`config.mk`:
```
export PLATFORM = asap7
export DESIGN_NAME = btn_sel_conditioner
export DESIGN_NICKNAME = d
export VERILOG_FILES = /design/src/rtl/btn_ctrl_pkg.sv /design/src/rtl/sync_2ff.sv /design/src/rtl/btn_sel_conditioner.sv
export SDC_FILE = /design/constraint.sdc
export NUM_CORES = 1
export LEC_CHECK = 0
export ABC_AREA = 1
export BUFFER_PORTS_ARGS = -buffer_cell BUFx2_ASAP7_75t_R
export CAP_MARGIN = 20
export CORE_MARGIN = 2
export CORE_UTILIZATION = 64
export CORNER = BC
export CTS_BUF_LIST = BUFx8_ASAP7_75t_R
export DETAILED_ROUTE_END_ITERATION = 7
export MAX_ROUTING_LAYER = M5
export PLACE_DENSITY_LB_ADDON = 0.12
export SLEW_MARGIN = 20
export SYNTH_ARGS = -nofsm -noshare
export SYNTH_HDL_FRONTEND = slang
export SYNTH_SLANG_ARGS = --single-unit
```
`constraint.sdc`:
```
# times in ps, capacitances in fF
create_clock -name clk -period 210 [get_ports clk]
set_clock_uncertainty 10 [all_clocks]
set_input_delay 0 -clock clk [delete_from_list [all_inputs] [get_ports clk]]
set_output_delay 0 -clock clk [all_outputs]
set_load 2 [all_outputs]
```
`src/rtl/btn_ctrl_pkg.sv`:
```
// Package: btn_ctrl_pkg
// Shared types and default timing constants for the push-button conditioning path.
//  btn_state_t   debounce FSM state encoding (IDLE, ARM, PRESSED, DISARM)
//  DEBOUNCE_DEF  default stable-cycle count before a level change is accepted (10 ms @ 100 MHz)
//  LONG_DEF      default hold-cycle count before a long press fires (1 s @ 100 MHz)
package btn_ctrl_pkg;

  typedef enum logic [1:0] {
    IDLE    = 2'd0,
    ARM     = 2'd1,
    PRESSED = 2'd2,
    DISARM  = 2'd3
  } btn_state_t;

  localparam int unsigned DEBOUNCE_DEF = 1_000_000;
  localparam int unsigned LONG_DEF     = 100_000_000;

endpackage

```
`src/rtl/sync_2ff.sv`:
```
// Module: sync_2ff
// Generic 1-bit two-flop synchroniser for signals asynchronous to clk.
// Only q may be used downstream; the first stage may go metastable.
//  clk    in  1  destination clock, rising edge
//  reset  in  1  asynchronous, active-high; clears both stages
//  d      in  1  asynchronous input
//  q      out 1  synchronised output, two clk edges after d
module sync_2ff (
  input  logic clk,
  input  logic reset,
  input  logic d,
  output logic q
);

  logic s1;

  // NOTE: sequential state uses non-blocking assignments so every flop samples
  // the pre-edge value of its neighbour; blocking here would collapse the chain.
  always_ff @(posedge clk or posedge reset) begin
    if (reset) begin
      s1 <= 1'b0;
      q  <= 1'b0;
    end else begin
      s1 <= d;
      q  <= s1;
    end
  end

endmodule

```
`src/rtl/btn_sel_conditioner.sv`:
```
// Module: btn_sel_conditioner
// Conditions the raw board push-button feeding the blink counter's sel input:
// synchronises it, debounces it with a counter-qualified FSM, and produces a
// sel level that toggles once per accepted press plus one-cycle event strobes.
// Optional feature macro: BTN_LONGPRESS_EN -- when defined, a press held for
// LONG_CYCLES fires long_pulse and forces sel_out low; when undefined the hold
// counter is not built and long_pulse is tied low.
//  clk          in   1  system clock, rising edge
//  reset        in   1  asynchronous, active-high
//  btn_in       in   1  raw button, asynchronous to clk, active-high
//  btn_level    out  1  debounced button level
//  press_pulse  out  1  one-cycle strobe on each accepted press
//  long_pulse   out  1  one-cycle strobe when a press is held LONG_CYCLES
//  sel_out      out  1  toggled select level for the counter's sel input
module btn_sel_conditioner
  import btn_ctrl_pkg::*;
#(
  parameter int unsigned DEBOUNCE_CYCLES = DEBOUNCE_DEF,
  parameter int unsigned LONG_CYCLES     = LONG_DEF
) (
  input  logic clk,
  input  logic reset,
  input  logic btn_in,
  output logic btn_level,
  output logic press_pulse,
  output logic long_pulse,
  output logic sel_out
);

  localparam int DW = $clog2(DEBOUNCE_CYCLES);
  localparam logic [DW-1:0] DCNT_LAST = DW'(DEBOUNCE_CYCLES - 1);

  // Reject parameter sets the counter widths and FSM cannot honour.
  if (DEBOUNCE_CYCLES < 2 || LONG_CYCLES <= DEBOUNCE_CYCLES) begin : g_param_check
    $error("btn_sel_conditioner: need DEBOUNCE_CYCLES >= 2 and LONG_CYCLES > DEBOUNCE_CYCLES");
  end

  logic btn_s;

  sync_2ff u_sync (
    .clk   (clk),
    .reset (reset),
    .d     (btn_in),
    .q     (btn_s)
  );

  btn_state_t    state, state_next;
  logic [DW-1:0] dcnt, dcnt_next;
  logic          level_next, press_next, sel_next;

`ifdef BTN_LONGPRESS_EN
  localparam int HW = $clog2(LONG_CYCLES + 1);
  localparam logic [HW-1:0] HCNT_MAX  = HW'(LONG_CYCLES);
  localparam logic [HW-1:0] HCNT_LONG = HW'(LONG_CYCLES - 1);

  logic [HW-1:0] hcnt, hcnt_next;
  logic          long_next;
`endif

  // NOTE: every signal assigned in this block gets a default first, so no path
  // leaves one unassigned and no latch is inferred.
  always_comb begin
    state_next = state;
    dcnt_next  = dcnt;
    level_next = btn_level;
    sel_next   = sel_out;
    press_next = 1'b0;
`ifdef BTN_LONGPRESS_EN
    hcnt_next  = hcnt;
    long_next  = 1'b0;
`endif
    unique case (state)
      IDLE: begin
        if (btn_s) begin
          state_next = ARM;
          dcnt_next  = '0;
        end
      end
      ARM: begin
        if (!btn_s) begin
          state_next = IDLE;             // bounce rejected
        end else if (dcnt == DCNT_LAST) begin
          state_next = PRESSED;
          level_next = 1'b1;
          press_next = 1'b1;
          sel_next   = ~sel_out;
`ifdef BTN_LONGPRESS_EN
          hcnt_next  = '0;
`endif
        end else begin
          dcnt_next = dcnt + 1'b1;
        end
      end
      PRESSED: begin
        if (!btn_s) begin
          state_next = DISARM;
          dcnt_next  = '0;
        end else begin
`ifdef BTN_LONGPRESS_EN
          // Saturation at LONG_CYCLES means HCNT_LONG is passed once per press,
          // so long_pulse cannot re-fire until a fresh press clears hcnt.
          if (hcnt != HCNT_MAX) hcnt_next = hcnt + 1'b1;
          if (hcnt == HCNT_LONG) begin
            long_next = 1'b1;
            sel_next  = 1'b0;
          end
`endif
        end
      end
      DISARM: begin
        // hcnt is left untouched here: a release bounce resumes the hold count.
        if (btn_s) begin
          state_next = PRESSED;
        end else if (dcnt == DCNT_LAST) begin
          state_next = IDLE;
          level_next = 1'b0;
        end else begin
          dcnt_next = dcnt + 1'b1;
        end
      end
      default: state_next = IDLE;
    endcase
  end

  always_ff @(posedge clk or posedge reset) begin
    if (reset) begin
      state       <= IDLE;
      dcnt        <= '0;
      btn_level   <= 1'b0;
      press_pulse <= 1'b0;
      sel_out     <= 1'b0;
    end else begin
      state       <= state_next;
      dcnt        <= dcnt_next;
      btn_level   <= level_next;
      press_pulse <= press_next;
      sel_out     <= sel_next;
    end
  end

`ifdef BTN_LONGPRESS_EN
  always_ff @(posedge clk or posedge reset) begin
    if (reset) begin
      hcnt       <= '0;
      long_pulse <= 1'b0;
    end else begin
      hcnt       <= hcnt_next;
      long_pulse <= long_next;
    end
  end
`else
  assign long_pulse = 1'b0;
`endif

endmodule

```
==> flow_metrics.tcl, run 1 <==
set metrics [dict create \
    finalHoldViolCount 0 \
    synth-seq-cells 27 \
    wire_per_inst_um 1.497 \
    drive_above_1_share 0.1866 \
    hold_path_class "primary input to async pin" \
    timing_worst_setup_path_type "register to register" \
    track_usage 0.07281 \
    worstPathArrival_ps 224 \
    clockBufferDepth 2 \
    tightest_slew_ps 160.0 \
    htreeDepth 1 \
    hold_ws_ps 6.359 \
    cts_tree "done" \
    cts.sinks 27 \
    cp_max_fo 18 \
    reg2reg_depth 8 \
    num_vias 2022 \
    ys.flop_type "DFFASRHQNx1" \
    place_area_um2 33.17 \
    core_area_um2 43.39 \
    grt_pass1_wl_um 838 \
    synth-compound-area-share 0.1470 \
    peakVddDrop_uv 3520 \
    syn_to_final_growth_pct 16.69 \
    synth-adder-area-share 0 \
    async_reset_ff_frac 1.000 \
    fin_tns_setup_ps 0 \
    rsz0062_at_grt "no" \
    yosysMostFrequentCell "NAND2x1" \
    finalCritPeriodShare 0.9675 \
    grt_pass1_vias 1848 \
    startpoint "dcnt[3]" \
    clock_latency_ps 36 \
    final_core_util 0.7893 \
    dp.cells 322 \
    grt.overflow.total 0 \
    cp_data_required_time_ps 231 \
    postSynthCellCount 234 \
    slew_headroom 0.5000 \
    cts_root_buffer "BUFx8" \
    cts_made_buffers 3 \
    finalSetupViolCount 0 \
    maxSlewViolCount 0 \
    ant_nets 0 \
    start_util 0.6764 \
    die_w_um 10.77 \
    final_cells 332 \
    period_needed_ps 203.2 \
    ys_types 22 \
    syn_area_um2 29.35 \
    synth_xor_area_frac 0.04372 \
    die_h_um 10.77 \
    final_area_um2 34.25 \
    yosysWarningCount 1 \
    avgViaCountPerCell 6.090 \
    gp_congestion 0.5850 \
    end_kind "register" \
    drt_first_iter_violations 28 \
    routed_wl_um 497 \
    clock.fmax_mhz 4922 \
    grt_max_degree 28 \
    rr_startpoint "dcnt[3]" \
    syn_area_per_cell_um2 0.1254 \
    p_per_area_nw_per_um2 8715 \
    regToRegSetupSlack_ps 7 \
    ioPinCount 7 \
    drcViolationCount 0 \
    synth.top_cell.area_share 0.3487 \
    synthTopCellsByCount "48 x NAND2x1, 34 x INVx1, 32 x OAI21x1" \
    synth_comb_area_leader "simple AND/OR/NAND/NOR gates" \
    first_pass_iters 4 \
    seq_area_frac_synth 0.3487 \
    port_buffers 5 \
    antenna_cells 0 \
    rows 24 \
    cts_setup_buffers 0 \
    timing.rr.end "dcnt[10]" \
    fin_nets 288 \
    p_leak_uw 0.01768 \
    ys_top_cells_by_area "DFFASRHQNx1 35%, NAND2x1 14%, OAI21x1 13%" \
    synth-simple-area-share 0.3825 \
    path_clk_slew_ps 15 \
    synth_area_leader_cell "DFFASRHQNx1" \
    die-area_um2 116.0 \
    dpl.hpwl_um 383.2 \
    critPathLaunchType "register" \
    status "finished, final reports clean" \
    drv_cap 0 \
]
[metal layers]
metal | vias up | GRT usage | wire, µm
M1 | 799 | - | -
M2 | 1119 | 0.1228 | 186
M3 | 95 | 0.1198 | 257
M4 | 9 | 0.009968 | 40
M5 | 0 | 0.01612 | 13
M6 | 0 | - | 0
M7 | - | - | 0
[worst max-delay path, cell delays in order (launching register included)]
cell and delay (ps):
DFFASRHQNx1 55, NOR2x1 17, NAND2x2 13, NOR2x2 10, NAND3x1 16, OAI21x1 13
BUFx4f 25, NAND2x1 18, OAI21x1 10
[where the power goes]
| part | leakage (µW) | internal, µW | switching [µW] |
|---|---|---|---|
| sequential | 0.00276 | 117 | 4.24 |
| clock | 0.000522 | 68.2 | 65.3 |
| combinational | 0.0144 | 13.0 | 30.7 |
| total | 0.0177 | 198 | 100 |
[area by class of cell]
| class | count | area, µm² |
|---|---|---|
| well taps | 48 | 1.400 |
| flip-flops and latches | 27 | 10.24 |
| clock inverters | 1 | 0.08748 |
| repair buffers | 29 | 2.464 |
| inverters | 34 | 1.487 |
| tie cells | 28 | 1.225 |
| clock buffers | 3 | 0.5249 |
| fillers | 234 | 9.142 |
| multi-input cells | 162 | 16.83 |
[state kept, by name, indices dropped and copies added, names as in the netlist]
| name | count |
|---|---|
| dcnt | 20 |
| sel_out | 1 |
| state | 2 |
| press_pulse | 1 |
| u_sync.q | 1 |
| u_sync.s1 | 1 |
| btn_level | 1 |
[timing repair]
item / 4_1_cts / 5_1_grt
resized for setup: 0 / 1
hold endpoints to repair: 28 / 0
hold buffers: 6 / 0
setup endpoints to repair: 0 / 7
[cells in the final DEF (no fill, tap or decap)]
master / netlist / routed
NAND2x1: 48 / 48
INVx1: 34 / 34
OAI21x1: 32 / 32
NOR2x1: 30 / 30
DFFASRHQNx1: 27 / 27
TIEHIx1: 1 / 27
BUFx3: 4 / 16
BUFx2: 5 / 11
NAND3x1: 10 / 10
AND3x1: 9 / 9
AND2x2: 8 / 8
XOR2x2: 8 / 8
AND4x1: 4 / 4
AO21x1: 4 / 4
BUFx8: 0 / 3
NOR2x2: 2 / 2
AOI21x1: 2 / 2
NAND2x2: 1 / 1
OR2x2: 1 / 1
OR4x1: 1 / 1
AND5x1: 1 / 1
NOR3x1: 1 / 1
TIELOx1: 1 / 1
INVx4: 0 / 1
BUFx4f: 0 / 1
BUFx6f: 0 / 1
[metrics by stage]
step / setup slack, ps / power (µW)
2_1_floorplan: 3.248 / 160.7
6_report: 6.835 / 298.5
5_1_grt: 3.079 / 306.5
3_5_place_dp: 9.911 / 165.0
3_3_place_gp: 12.14 / 164.6
4_1_cts: 7.400 / 298.1
[logic make-up after synthesis]
logic type	count (synthesis)
xor gates and xnor gates	8
DFF	27
buffers and inverters	43
and+or+nand+nor	116
other	2
AOI/OAI and AO/OA	38
[worst max-delay path by stage]
stage,to,cells after the start
global route,dcnt[10],8
finish,dcnt[10],8
global placement,dcnt[11],8
detailed placement,dcnt[10],8
floorplan,sel_out,7
CTS,dcnt[10],8
(Power assumes the default switching activity.)
==> run 2: changes to the inputs <==
Settings changed: SYNTH_HIERARCHICAL set to 1, SYNTH_MINIMUM_KEEP_SIZE set to 0.
==> run 2 against run 1 <==
  * Register-to-register slack worse by 3 ps
  * Count of clock-buffer cells in the layout unchanged
  * Die area up 1.8%
  * Fmax down 1.5%
  * Critical path type unchanged
  * Global-route usage down 0.44 points
  * Setup slack worse by 3.0 ps
==> flow_metrics.tcl, run 2 <==
set metrics [dict create \
    critPathSlowestCell "DFFASRHQNx1" \
    yosysWarningCount 33 \
    cp_common_cell "OAI21x1" \
    die-area_um2 118.1 \
    final_area_um2 35.04 \
    cts_resized 0 \
    die_w_um 10.87 \
    cts_root_buffer "BUFx8" \
    drt_first_iter_violations 32 \
    fin_nets 303 \
    maxSlewViolCount 0 \
    drive_above_1_share 0.2140 \
    ioPinCount 7 \
    cp_max_fo 29 \
    routed_wl_um 504 \
    largest_register "dcnt" \
    grt_max_degree 30 \
    syn_area_um2 30.18 \
    die_h_um 10.87 \
    worstPathArrival_ps 218 \
    ys_top_cells_by_area "DFFASRHQNx1 34%, NAND2x1 12%, OAI21x1 11%" \
    cts_tree "done" \
    core_area_um2 44.09 \
    grt_pass1_wl_um 849 \
    hold_ws_ps 12.79 \
    synth-seq-cells 27 \
    grt.overflow.total 0 \
    async_reset_ff_frac 1.000 \
    drv_cap 0 \
    drcViolationCount 0 \
    ant_nets 0 \
    synth.top_cell.area_share 0.3391 \
    dp_slack_ps 9.344 \
    tightest_slew_ps 158.2 \
    wire_per_inst_um 1.452 \
    clockBufferDepth 2 \
    syn_to_final_growth_pct 16.09 \
    clock.fmax_mhz 4850 \
    critical_path.max_stage_delay_ps 52 \
    final_common_cell "NAND2x1" \
    final_cell_mix "41 x NAND2x1, 36 x NOR2x1, 34 x INVx1" \
    synthTopCellsByCount "41 x NAND2x1, 36 x NOR2x1, 34 x INVx1" \
    status "finished, final reports clean" \
    largestRegisters "dcnt x20, state x2" \
    ys_types 27 \
    slew_headroom 0.5055 \
    seq_area_frac_synth 0.3391 \
    yosysMostFrequentCell "NAND2x1" \
    cts.sinks 27 \
    rsz0062_at_grt "no" \
    htreeDepth 1 \
    port_buffers 5 \
    p_leak_uw 0.01841 \
    grt_pass1_vias 1912 \
    fin_tns_setup_ps 0 \
    path_clk_slew_ps 15 \
    start_util 0.6845 \
    period_needed_ps 206.2 \
    first_pass_iters 4 \
    track_usage 0.06839 \
    finalCritPeriodShare 0.9818 \
    p_per_area_nw_per_um2 8587 \
    largest_register_ffs 20 \
    finalHoldViolCount 0 \
    syn_area_per_cell_um2 0.1227 \
    place_area_um2 33.61 \
    end_kind "register" \
    rows 24 \
    finalSetupViolCount 0 \
    final_core_util 0.7946 \
    timing_worst_setup_path_type "register to register" \
    hold_path_class "primary input to async pin" \
    cts_made_buffers 3 \
    postSynthCellCount 246 \
    cp_data_required_time_ps 222 \
    num_vias 2105 \
    crit_chain "OR4x1 -> NOR2x1 -> INVx2 -> OAI21x1 -> BUFx6f -> NAND2x1 -> OAI21x1" \
    ys.flop_type "DFFASRHQNx1" \
    antenna_cells 0 \
    peakVddDrop_uv 3568 \
    clock_latency_ps 36 \
    critPathLaunchType "register" \
    dpl.hpwl_um 384.6 \
    reg2reg_depth 7 \
    avgViaCountPerCell 6.066 \
    setup_ws_ps 3.820 \
    synth_area_leader_cell "DFFASRHQNx1" \
    gp_congestion 0.5991 \
]
run 2: repair_timing:
| item | CTS | global route |
|---|---|---|
| endpoints found under the setup margin | 0 | 1 |
| hold endpoints to repair | 28 | 0 |
| hold buffers | 10 | 0 |
| setup buffers | 0 | 1 |
run 2: kinds of logic (layout without fill, tap and decap cells):
logic type | after synthesis | count (layout) | share of synthesized area
and+or+nand+nor | 115 | 115 | 0.3676
AOI/OAI and AO/OA | 47 | 47 | 0.1691
xor gates and xnor gates | 4 | 4 | 0.02126
other | 3 | 28 | 0.004348
buffers and inverters | 50 | 78 | 0.09855
DFF | 27 | 27 | 0.3391
run 2: routing by layer:
| metal | track usage | wire length (µm) |
|---|---|---|
| M7 | - | 0 |
| M6 | - | 0 |
| M5 | 0.01364 | 6 |
| M4 | 0.009628 | 34 |
| M3 | 0.1104 | 264 |
| M2 | 0.1191 | 198 |
run 2: where the power goes:
| group | internal [µW] | switching, µW | leakage [µW] | total (µW) |
|---|---|---|---|---|
| clock network | 68.2 | 65.9 | 0.000522 | 134 |
| registers | 116 | 3.22 | 0.00276 | 120 |
| logic | 14.1 | 33.0 | 0.0151 | 47.1 |
| total | 199 | 102 | 0.0184 | 301 |
run 2: critical path: cells and delay by family, from the launching register on:
| kind | cells | cell delay [ps] |
|---|---|---|
| AOI/OAI and AO/OA | 2 | 19 |
| DFF | 1 | 52 |
| and+or+nand+nor | 3 | 65 |
| buffers and inverters | 2 | 36 |
run 2: layout make-up:
class	count	area, µm²
multi-input cells	166	16.84
flip-flops and latches	27	10.24
fillers	225	9.054
repair buffers	33	2.785
inverters	41	1.939
well taps	48	1.400
tie cells	28	1.225
clock buffers	3	0.5249
clock inverters	1	0.08748
run 2: per-stage QoR:
stage               total power, µW  instances
finish                        300.9        347
global route                  311.9        347
CTS                           301.5        346
detailed placement            165.3        332
global placement              164.8        332
floorplan                     160.7        271
run 2: path summary, 6_finish.rpt:
path                       startpoint   endpoint  slack (ps)
hold / removal                  reset  u_sync/s1          13
hold reg to reg             u_sync/s1   u_sync/q          26
setup reg to reg              dcnt[2]    dcnt[9]           4
min in group clk               btn_in  u_sync/s1          13
max in group asynchronous       reset   dcnt[11]         133
setup / recovery              dcnt[2]    dcnt[9]           4
